--- src/rtl/au_pkg.sv ---
// Shared definitions for the AU arithmetic blocks: operand FSM encoding and
// prefix-network index helpers used by the fast word adder.
package AU_pkg;

   typedef enum logic {
      IDLE   = 1'b0,
      ACTIVE = 1'b1
   } state_e;

   // Number of prefix levels: log-depth for Kogge-Stone/Sklansky, serial for ripple.
   function automatic int pfx_levels(input int arch, input int width);
      if (width <= 1) return 0;
      return (arch == 2) ? width - 1 : $clog2(width);
   endfunction

   // Does bit i absorb a lower group at level k (k starts at 1)?
   function automatic bit pfx_comb(input int arch, input int k, input int i);
      case (arch)
         0:       return i >= (1 << (k - 1));
         1:       return ((i >> (k - 1)) & 1) == 1;
         default: return i == k;
      endcase
   endfunction

   // Index of the lower group bit combined into bit i at level k.
   function automatic int pfx_src(input int arch, input int k, input int i);
      case (arch)
         0:       return i - (1 << (k - 1));
         1:       return ((i >> (k - 1)) << (k - 1)) - 1;
         default: return k - 1;
      endcase
   endfunction

endpackage

--- src/rtl/au_add_cfast.sv ---
// Combinational prefix adder, ARCH 0=Kogge-Stone, 1=Sklansky, 2=serial prefix.
// ci is folded into bit 0 generate so carry-in and carry-out sit on the fast path.
module AU_add_cfast
   import AU_pkg::*;
#(
   parameter int WIDTH = 8,
   parameter int ARCH  = 0
) (
   input  logic [WIDTH-1:0] a,
   input  logic [WIDTH-1:0] b,
   input  logic             ci,
   output logic [WIDTH-1:0] s,
   output logic             co,
   output logic             cm
);

   localparam int NL = pfx_levels(ARCH, WIDTH);
   localparam int IW = (WIDTH > 1) ? $clog2(WIDTH) : 1;

   logic [WIDTH-1:0] gp;
   logic [WIDTH:0]   cc;

   always_comb begin
      logic [WIDTH-1:0] g, p, gn, pn;
      logic [IW-1:0]    j;
      g     = a & b;
      p     = a ^ b;
      gn    = '0;
      pn    = '0;
      j     = '0;
      g[0]  = g[0] | (p[0] & ci);
      for (int k = 1; k <= NL; k++) begin
         gn = g;
         pn = p;
         for (int i = 0; i < WIDTH; i++) begin
            if (pfx_comb(ARCH, k, i)) begin
               j     = IW'(pfx_src(ARCH, k, i));
               gn[i] = g[i] | (p[i] & g[j]);
               pn[i] = p[i] & p[j];
            end
         end
         g = gn;
         p = pn;
      end
      gp = g;
   end

   // cc[i] is the carry into bit i; cc[WIDTH] is the word carry-out.
   assign cc = {gp, ci};
   assign s  = a ^ b ^ cc[WIDTH-1:0];
   assign co = cc[WIDTH];
   assign cm = cc[WIDTH-1];

endmodule

--- src/rtl/au_add_mword.sv ---
// Streaming multi-word adder, LSW first; one-cycle latency, in_ready = !out_valid || out_ready.
// Optional two's-complement overflow output ov enabled by macro AU_ADD_MWORD_OVF_EN.
module au_add_mword
   import AU_pkg::*;
#(
   parameter int WIDTH = 8,
   parameter int ARCH  = 0,
   parameter int IDXW  = 4
) (
   input  logic             clk,
   input  logic             rst_n,
   input  logic             in_valid,
   output logic             in_ready,
   input  logic             in_first,
   input  logic             in_last,
   input  logic [WIDTH-1:0] a,
   input  logic [WIDTH-1:0] b,
   input  logic             ci,
   output logic             out_valid,
   input  logic             out_ready,
   output logic [WIDTH-1:0] s,
   output logic             out_last,
   output logic [IDXW-1:0]  out_idx,
   output logic             co
`ifdef AU_ADD_MWORD_OVF_EN
   ,
   output logic             ov
`endif
);

   generate
      if (WIDTH < 1 || ARCH < 0 || ARCH > 2 || IDXW < 1) begin : g_bad_param
         $fatal(1, "au_add_mword: illegal parameters WIDTH=%0d ARCH=%0d IDXW=%0d",
                WIDTH, ARCH, IDXW);
      end
   endgenerate

   state_e           state;
   logic             carry;
   logic [IDXW-1:0]  idx_cnt;   // index the next non-first beat will carry
   logic             accept;
   logic             cin;
   logic [IDXW-1:0]  idx_sel;
   logic [WIDTH-1:0] sum;
   logic             wco;
   logic             msb_cin;

   assign in_ready = !out_valid || out_ready;
   assign accept   = in_valid && in_ready;
   // A stray continuation beat with no operand open starts from carry 0.
   assign cin      = in_first ? ci : ((state == ACTIVE) && carry);
   assign idx_sel  = in_first ? '0 : idx_cnt;

   AU_add_cfast #(
      .WIDTH (WIDTH),
      .ARCH  (ARCH)
   ) u_add (
      .a  (a),
      .b  (b),
      .ci (cin),
      .s  (sum),
      .co (wco),
      .cm (msb_cin)
   );

`ifndef AU_ADD_MWORD_OVF_EN
   logic unused_msb_cin;
   assign unused_msb_cin = msb_cin;
`endif

   always_ff @(posedge clk or negedge rst_n) begin
      if (!rst_n) begin
         state     <= IDLE;
         carry     <= 1'b0;
         idx_cnt   <= '0;
         out_valid <= 1'b0;
         s         <= '0;
         out_last  <= 1'b0;
         out_idx   <= '0;
         co        <= 1'b0;
`ifdef AU_ADD_MWORD_OVF_EN
         ov        <= 1'b0;
`endif
      end else if (accept) begin
         out_valid <= 1'b1;
         s         <= sum;
         out_last  <= in_last;
         out_idx   <= idx_sel;
         co        <= in_last && wco;
`ifdef AU_ADD_MWORD_OVF_EN
         ov        <= in_last && (msb_cin ^ wco);
`endif
         carry     <= wco;
         idx_cnt   <= idx_sel + IDXW'(1);
         state     <= in_last ? IDLE : ACTIVE;
      end else if (out_ready) begin
         out_valid <= 1'b0;
      end
   end

endmodule

--- config.mk ---
export PLATFORM = asap7
export DESIGN_NAME = au_add_mword
export DESIGN_NICKNAME = d
export VERILOG_FILES = /design/src/rtl/au_pkg.sv /design/src/rtl/au_add_cfast.sv /design/src/rtl/au_add_mword.sv
export SDC_FILE = /design/constraint.sdc
export NUM_CORES = 1
export LEC_CHECK = 0
export BUFFER_PORTS_ARGS = -buffer_cell BUFx3_ASAP7_75t_R
export CAP_MARGIN = 20
export CORE_UTILIZATION = 48
export CORNER = TC
export DETAILED_ROUTE_END_ITERATION = 10
export PLACE_DENSITY = 0.77
export SYNTH_ARGS = -nofsm -noshare
export SYNTH_HDL_FRONTEND = slang
export SYNTH_SLANG_ARGS = --single-unit
--- constraint.sdc ---
# times in ps, capacitances in fF
create_clock -name clk -period 280 [get_ports clk]
set_input_delay 28 -clock clk [delete_from_list [all_inputs] [get_ports clk]]
set_output_delay 28 -clock clk [all_outputs]
set_load 1 [all_outputs]
==> impl_metrics.yaml, run 1 <==
outcome:
  outcome: "finished with violations"
  violations: "negative setup slack"
finish:
  num_antenna_cells: 0
  layout-drive-gt1-share: 0.457
  final_nets: 234
  fin_area_sq_um: 26.1
  fillers: 229
  area_growth_pct: 33.0
worst_setup_path:
  critPathKind: "reg2reg"
  crit_fanout: 2
  crit_arrival_ps: 342
  cp-end-kind: "flop"
  crit_path_start_kind: "flop"
  crit_buf_inv: 2
  cpMaxStageDelayCell: "DFFASRHQNx1"
  path_cells: "OAI21x1, OA21x2, FAx1, INVx1, FAx1, INVx1, AO221x1, AO31x2, OA21x2, AO21x1"
  required_ps: 310
  cpPeakStageDelay_ps: 71
  cp_top_family: "compound AO/OA/AOI/OAI gates"
synthesis:
  ys_top_cells_by_area: "DFFASRHQNx1, INVx1, OAI21x1"
  yosysSeqAreaShare: 0.406
  synth_top_area_cell: "DFFASRHQNx1"
  post-synth-top-count-cell: "INVx1"
  synth-async-reset-ratio: 1.00
  synth_cell_type_count: 30
  syn_inst: 139
  ys_ff_latch: 21
  synthFlopType: "DFFASRHQNx1"
  yosys_warnings: 1
  syn_area_per_cell_sq_um: 0.141
  synth_top_area_frac: 0.406
  yosys-top-cells-count: "INVx1, DFFASRHQNx1, AND2x2, AO21x1, OAI21x1"
  synth_area_sq_um: 19.6
grt:
  grt_pass1_vias: 1503
  track_usage: 0.0682
  gr-total-overflow: 0
  grt_max_degree: 26
  grt_pass1_wl_microns: 621
placement:
  gp_congestion: 0.495
  port_buffers: 38
  hpwl_microns: 300
  place_area_sq_um: 25.5
floorplanning:
  fp.dieH_microns: 8.39
  placementRows: 23
  io_pins: 39
  core_area_sq_um: 39.2
  die_w_microns: 8.39
  start_util: 0.500
  die-area_sq_um: 70.4
clocking:
  clockBufferDepth: 2
  clk_latency_ps: 47
  cts_sinks: 21
  clkTransAtPathRegs_ps: 36
  htreeDepth: 1
  numCtsBuffers: 3
  tritoncts: "done"
  root_buffer: "BUFx2"
sta:
  setup_violations: 7
  fin_crit_ps: 312
  clock.fmax_mhz: 3210
  worst_slew_pin_slew_ps: 91.3
  period_share: 1.11
  drv_slew: 0
  rsz0062_at_grt: "true"
  holdWs_ps: 3.82
  finalWorstSetupSlack_ps: -31.5
  relSlewSlack: 0.715
  hold_violations: 0
  skew_ps: 4.51
drt:
  route.final.wire_length_microns: 364
  remaining_drc_errors: 0
  wl_m2_microns: 123
  wl_m3_microns: 190
  dr.pass1.iters: 2
  wl_m4_microns: 31
  ant_nets: 0
  vias: 1470
  wl_per_cell_microns: 1.43
  vias_per_cell: 5.79
  drt-initial-drc-count: 29
pwr:
  ir_drop_mv: 3.33
  cellPowerDensity_nw_per_um2: 10300
  cellLeakagePower_uw: 0.0182
hold_path:
  hp-class: "in2reg"
flow_run:
  drv_cap: 0
==> tightest hold or removal path: cells and delay by family <==
family                 cells  cell delay [ps]
buffers and inverters      1               12
and+or+nand+nor            2               32
==> cells in the final DEF, fill, tap and decap left out, types with 2 or more instances in the layout <==
cell	n
AO21x1	9
BUFx3	44
AO22x1	2
AOI21x1	2
FAx1	2
XNOR2x2	6
OA21x2	6
AO31x2	3
OR2x2	5
OAI21x1	9
XOR2x2	3
AND2x2	9
OA211x2	3
OR3x1	6
BUFx2	8
NOR2x1	2
INVx1	24
MAJx2	4
AND3x1	4
DFFASRHQNx1	21
NAND2x1	6
TIEHIx1	21
==> per-stage QoR <==
stage          setup TNS [ps]   util  instances  worst slack [ps]  power, uW
3_5_place_dp             -133  0.650        246             -31.4        230
2_1_floorplan           -63.8      -        159             -21.0        188
3_3_place_gp            -98.3  0.650        246             -25.5        228
4_1_cts                  -122  0.665        254             -28.1        271
6_report                 -133  0.665        254             -31.5        269
5_1_grt                  -205  0.665        254             -43.4        280
==> timing repair <==
| item | CTS | global route |
|---|---|---|
| setup endpoints to repair | 7 | 7 |
| pin swaps | 4 | 1 |
| hold endpoints to repair | 23 | 0 |
| gates resized for setup | 0 | 0 |
| setup buffers | 1 | 1 |
| hold buffers | 4 | 0 |
==> sequential cells by signal, indices dropped and copies added (netlist names) <==
name	cells
s	8
idx_cnt	4
out_idx	4
carry	1
co	1
out_last	1
out_valid	1
state	1
==> final cells by class <==
class,instances,area (sq um),area share
tie cells,21,0.919,0.0352
well taps,46,1.34,0.0514
repair buffers,49,4.29,0.164
multi-input cells,89,10.2,0.392
inverters,24,1.05,0.0402
flip-flops and latches,21,7.96,0.305
clock buffers,4,0.292,0.0112
==> path summary, 6_finish.rpt <==
check / cells after the start / end / slack [ps] / startpoint
hold / removal: 3 / out_valid / 4 / out_ready
min in group asynchronous: 3 / out_idx[2] / 17 / rst_n
max in group asynchronous: 3 / s[1] / 238 / rst_n
setup / recovery: 10 / carry / -32 / state
setup reg to reg: 10 / carry / -32 / state
hold reg to reg: 1 / out_idx[2] / 54 / out_idx[2]
==> metal layers <==
layer	vias to the layer above	track usage	share of wire
M7	-	0	0
M6	0	0	0
M5	0	0.0265	0.049
M4	19	0.0228	0.085
M3	81	0.150	0.52
M2	800	0.134	0.34
M1	570	-	-
==> cell families (layout without fill, tap and decap cells) <==
family,count (synthesis),count (layout),synth area share
other,1,21,0.00223
AND/OR/NAND/NOR,37,37,0.175
adder cells (fa/ha/maj),7,7,0.0550
buffers and inverters,28,77,0.0699
flip-flops,21,21,0.406
AO/OA/AOI/OAI,36,36,0.219
XOR/XNOR,9,9,0.0736
==> where the power goes <==
part | switching [uW] | internal (uW) | leakage (uW) | total, uW
clock | 26.8 | 14.6 | 0.000273 | 41.4
sequential | 13.6 | 98.7 | 0.00361 | 112
combinational | 50.6 | 64.9 | 0.0143 | 116
total | 91.0 | 178 | 0.0182 | 269
Note: power is estimated with default switching activity, not from simulation.
==> run 2, diff against run 1 <==
Settings changed: REMOVE_ABC_BUFFERS set to 1, SYNTH_HIERARCHICAL set to 1, SYNTH_MINIMUM_KEEP_SIZE set to 0.
==> run 2 against run 1 <==
Net effect:
- the flow still finishes with violations (negative setup slack)
- clock power fell by 1%
- register-to-register slack got worse by 31 ps
- sequential share of layout area rose by 0.84 points
- count of clock-buffer cells in the layout did not move
- combinational power rose by 4%
- via count fell by 7.8%
- die area fell by 2.6%
==> impl_metrics.yaml, run 2 <==
finish:
  layout-drive-gt1-share: 0.473
  num_antenna_cells: 0
  final_common_cell: "BUFx3"
  largestRegisters: "s: 8 flops, idx_cnt: 4 flops, out_idx: 4 flops"
  mostFrequentLayoutCells: "BUFx3, INVx1, DFFASRHQNx1, TIEHIx1, AO21x1"
  top_register: "s"
  largest_register_ffs: 8
  area_growth_pct: 33.9
  fin_area_sq_um: 25.4
  final_nets: 233
  fin_cells: 251
worst_setup_path:
  cp-end-kind: "flop"
  critPathKind: "reg2reg"
  required_ps: 315
  timing.rr.start: "carry"
  r2r_slack_ps: -62
  crit_arrival_ps: 377
  rr_worst_depth: 12
  critPathLaunch: "carry"
  crit_path_start_kind: "flop"
  crit_fanout: 2
  r2r-end: "s[6]"
sta:
  period_share: 1.22
  rsz0062_at_grt: "true"
  worst_slew_pin_slew_ps: 94.8
  hold_violations: 0
  setup_violations: 7
  fin_crit_ps: 342
  finalWorstSetupSlack_ps: -62.1
  skew_ps: 3.61
  relSlewSlack: 0.704
  drv_slew: 0
  clock.fmax_mhz: 2920
floorplanning:
  die-area_sq_um: 68.6
  die_w_microns: 8.28
  start_util: 0.514
  fp.dieH_microns: 8.28
  core_area_sq_um: 36.9
  io_pins: 39
  placementRows: 22
synthesis:
  synth_area_sq_um: 19.0
  syn_inst: 137
  synth_cell_type_count: 28
  yosysSeqAreaShare: 0.420
  syn_area_per_cell_sq_um: 0.138
  yosys_warnings: 33
  yosys-top-cells-count: "INVx1, DFFASRHQNx1, AO21x1"
  synth-async-reset-ratio: 1.00
  synth_top_area_cell: "DFFASRHQNx1"
  post-synth-top-count-cell: "INVx1"
  synth_top_area_frac: 0.420
  synthFlopType: "DFFASRHQNx1"
  ys_top_cells_by_area: "DFFASRHQNx1, AO21x1, AND2x2"
  ys_ff_latch: 21
placement:
  gp_congestion: 0.482
  port_buffers: 38
  hpwl_microns: 283
  place_area_sq_um: 24.7
  dp_cells: 242
clocking:
  tritoncts: "done"
  clockBufferDepth: 2
  root_buffer: "BUFx2"
  numCtsBuffers: 3
  htreeDepth: 1
  cts_setup_buffers: 0
  clk_latency_ps: 47
  clkTransAtPathRegs_ps: 34
  cts_sinks: 21
hold_path:
  hp-class: "in2reg"
  holdCritStartpoint: "in_valid"
  min_path_cells: 4
  min_to: "out_valid"
grt:
  grt_pass1_wl_microns: 601
  track_usage: 0.0684
  grt_pass1_vias: 1361
  gr-total-overflow: 0
  grt_max_degree: 22
pwr:
  cellLeakagePower_uw: 0.0178
  ir_drop_mv: 3.11
  cellPowerDensity_nw_per_um2: 10900
  power_uw: 277
drt:
  remaining_drc_errors: 0
  drt-initial-drc-count: 34
  vias: 1355
  dr.pass1.iters: 4
  vias_per_cell: 5.40
  ant_nets: 0
  wl_per_cell_microns: 1.37
  route.final.wire_length_microns: 345
outcome:
  outcome: "finished with violations"
  violations: "negative setup slack"
flow_run:
  drv_cap: 0
==> run 2: layer usage <==
metal,vias up,routed length [microns],global-route usage
M4,20,35,0.0207
M6,0,0,0
M3,84,170,0.140
M1,546,-,-
M5,0,18,0.0364
M7,-,0,0
M2,705,120,0.138
==> run 2: cell type report <==
class | count | area [sq um]
Multi-Input combinational cell | 86 | 9.54
Inverter | 25 | 1.09
Fill cell | 202 | 11.5
Clock buffer | 4 | 0.292
Tap cell | 44 | 1.28
Tie cell | 21 | 0.919
Timing Repair Buffer | 50 | 4.30
Sequential cell | 21 | 7.96
==> run 2: report_power, final <==
part           leakage (uW)  switching (uW)  internal [uW]
logic                0.0140            51.7           69.3
clock network      0.000273            26.3           14.6
registers           0.00357            13.4            102
total                0.0178            91.3            186
==> run 2: worst max-delay path: stages (launching register included) <==
cell and delay, ps:
DFFASRHQNx1 68, OAI21x1 12, OA21x2 20, FAx1 21, INVx1 20, FAx1 29
INVx1 14, MAJx2 27, MAJx2 27, AO21x1 24, XOR2x2 33, AND2x2 19
AO21x1 15
==> run 2: how the worst max path moves through the flow <==
stage	depth (start not counted)	endpoint	slack, ps
floorplan	12	s[6]	-66
global placement	14	s[6]	-67
detailed placement	14	s[6]	-70
CTS	12	s[6]	-70
global route	12	s[6]	-75
finish	12	s[6]	-62
==> run 2: logic make-up after synthesis <==
| group | Yosys count | synth area share |
|---|---|---|
| adder cells (fa/ha/maj) | 9 | 0.0700 |
| AND/OR/NAND/NOR | 33 | 0.156 |
| other | 1 | 0.00231 |
| flip-flops | 21 | 0.420 |
| XOR/XNOR | 12 | 0.104 |
| buffers and inverters | 29 | 0.0777 |
| AO/OA/AOI/OAI | 32 | 0.170 |
==> run 2: through the flow <==
step | util | setup slack (ps) | setup TNS [ps] | hold WS [ps]
2_1_floorplan | - | -66.4 | -242 | 6.84
3_3_place_gp | 0.669 | -67.5 | -303 | 35.2
3_5_place_dp | 0.669 | -70.5 | -317 | 35.1
4_1_cts | 0.684 | -69.8 | -331 | 1.29
5_1_grt | 0.688 | -75.4 | -374 | 9.40
6_report | 0.688 | -62.1 | -285 | 11.5
==> run 2: timing repair <==
action | in CTS | in global routing
pin swaps | 14 | 5
hold endpoints to repair | 22 | 2
hold buffers | 3 | 2
resized for setup | 1 | 0
cloned | 0 | 0
setup endpoints to repair | 8 | 8
==> run 3, diff against run 2 <==
Settings changed: PLACE_DENSITY 0.77 to 0.74.
==> run 3 against run 2 <==
Net effect:
- the flow still finishes with violations (negative setup slack)
- design area increased by 0.57%
- combinational power hardly changed
- sequential power about the same
- via count rose by 2.7%
- sequential share of layout area fell by 0.18 points
- hold slack got worse by 9.2 ps
- critical path depth did not move
- maximum frequency shrank 0.77%
- cell count unchanged
- critical path type unchanged
- largest cell class unchanged
==> impl_metrics.yaml, run 3 (synthesis gave the netlist of run 2 again) <==
drt:
  vias: 1391
  ant_nets: 0
  wl_per_cell_microns: 1.35
  wl_m4_microns: 33
  vias_per_cell: 5.54
  remaining_drc_errors: 0
  wl_m3_microns: 175
  wl_m2_microns: 110
  dr.pass1.iters: 2
  route.final.wire_length_microns: 340
  drt-initial-drc-count: 17
worst_setup_path:
  cp-end-kind: "flop"
  cpMaxStageDelayCell: "DFFASRHQNx1"
  path_cells: "OAI21x1, OA21x2, FAx1, INVx1, FAx1, INVx1, MAJx2, MAJx2, AO21x1, XOR2x2, AND2x2, AO21x1"
  r2r_slack_ps: -65
  crit_buf_inv: 2
  crit_path_start_kind: "flop"
  required_ps: 312
  crit_fanout: 2
  critPathKind: "reg2reg"
  crit_arrival_ps: 376
  cp_top_family: "adder cells"
  cpPeakStageDelay_ps: 67
placement:
  hpwl_microns: 281
  place_area_sq_um: 24.7
  pre_cts_ws_ps: -72.0
  gp_congestion: 0.474
  port_buffers: 38
floorplanning:
  die-area_sq_um: 68.6
  die_w_microns: 8.28
  placementRows: 22
  start_util: 0.514
  core_area_sq_um: 36.9
  io_pins: 39
  fp.dieH_microns: 8.28
finish:
  area_growth_pct: 34.7
  mostFrequentLayoutCells: "BUFx3, INVx1, DFFASRHQNx1, TIEHIx1, AO21x1"
  num_antenna_cells: 0
  layout-drive-gt1-share: 0.473
  final_nets: 233
  largestRegisters: "s: 8 flops, idx_cnt: 4 flops, out_idx: 4 flops"
  largest_register_ffs: 8
  top_register: "s"
  fin_area_sq_um: 25.5
  final_common_cell: "BUFx3"
pwr:
  ir_drop_mv: 3.33
  comb_power_share: 0.418
  p_switching_uw: 91.7
  clock_power_share: 0.183
  cellLeakagePower_uw: 0.0181
  internal_power_uw: 198
  cellPowerDensity_nw_per_um2: 11300
  p_sw_frac: 0.317
  sequentialPowerShare: 0.399
clocking:
  htreeDepth: 1
  root_buffer: "BUFx2"
  clockBufferDepth: 2
  numCtsBuffers: 3
  cts_sinks: 21
  tritoncts: "done"
  clkTransAtPathRegs_ps: 36
  clk_latency_ps: 46
flow_run:
  drv_cap: 0
sta:
  drv_slew: 0
  period_share: 1.23
  clock.fmax_mhz: 2900
  hold_violations: 0
  fin_crit_ps: 345
  skew_ps: 3.94
  rsz0062_at_grt: "true"
  finalWorstSetupSlack_ps: -64.8
  tns_ps: -348
  setup_violations: 8
  relSlewSlack: 0.720
  worst_slew_pin_slew_ps: 89.5
hold_path:
  hp-class: "in2reg"
grt:
  grt_pass1_wl_microns: 574
  grt_max_degree: 22
  gr-total-overflow: 0
  track_usage: 0.0648
  grt_pass1_vias: 1399
outcome:
  outcome: "finished with violations"
  violations: "negative setup slack"
[run 3: cell count changes in the layout (fill, tap and decap cells not counted)]
| cell | previous run | this run |
|---|---|---|
| BUFx2 | 9 | 7 |
| BUFx10 | 0 | 1 |
| BUFx3 | 45 | 46 |
[run 3: path summary, 6_finish.rpt]
check,from,depth (start not counted),endpoint
min in group asynchronous,rst_n,3,idx_cnt[1]
worst min register to register,out_idx[0],1,out_idx[0]
max in group asynchronous,rst_n,3,s[3]
worst max register to register,carry,12,s[6]
worst min-delay path,in_last,3,state
worst max-delay path,carry,12,s[6]
[run 3: per-stage QoR]
step / power (uW) / util / cells / hold slack (ps)
2_1_floorplan: 193 / - / 153 / 6.84
3_3_place_gp: 236 / 0.669 / 242 / 34.8
3_5_place_dp: 238 / 0.669 / 242 / 35.4
4_1_cts: 291 / 0.690 / 250 / 0.527
5_1_grt: 300 / 0.692 / 251 / 1.21
6_report: 290 / 0.692 / 251 / 2.30
[run 3: tightest hold or removal path: cells and delay by family]
kind / cells / cell delay, ps
and+or+nand+nor: 1 / 20
buffers and inverters: 1 / 13
AOI/OAI and AO/OA: 1 / 8
[run 3: layout make-up]
| class | instances | area [sq um] |
|---|---|---|
| Clock buffer | 4 | 0.423 |
| Fill cell | 202 | 11.4 |
| Inverter | 25 | 1.09 |
| Multi-Input combinational cell | 86 | 9.54 |
| Sequential cell | 21 | 7.96 |
| Tap cell | 44 | 1.28 |
| Tie cell | 21 | 0.919 |
| Timing Repair Buffer | 50 | 4.32 |
[run 3: repair_timing]
action,4_1_cts,5_1_grt
resized for setup,1,0
hold buffers,3,1
setup buffers,2,1
pin swaps,17,8
endpoints found under the hold margin,22,1
endpoints found under the setup margin,7,8
[run 3: metal layers]
metal | vias to the layer above | part of all wire | track usage
M1 | 546 | - | -
M2 | 735 | 0.32 | 0.125
M3 | 88 | 0.51 | 0.143
M4 | 22 | 0.097 | 0.0189
M5 | 0 | 0.059 | 0.0275
M6 | 0 | 0 | 0
M7 | - | 0 | 0
[run 3: power by group through the flow]
stage                     Clock [uW]  Combinational (uW)  Sequential (uW)
after CTS                       53.5                 122              116
after detailed placement           0                 119              118
after floorplan                    0                76.5              116
after global placement             0                 118              118
final                           52.9                 121              116
after global routing            55.9                 127              117
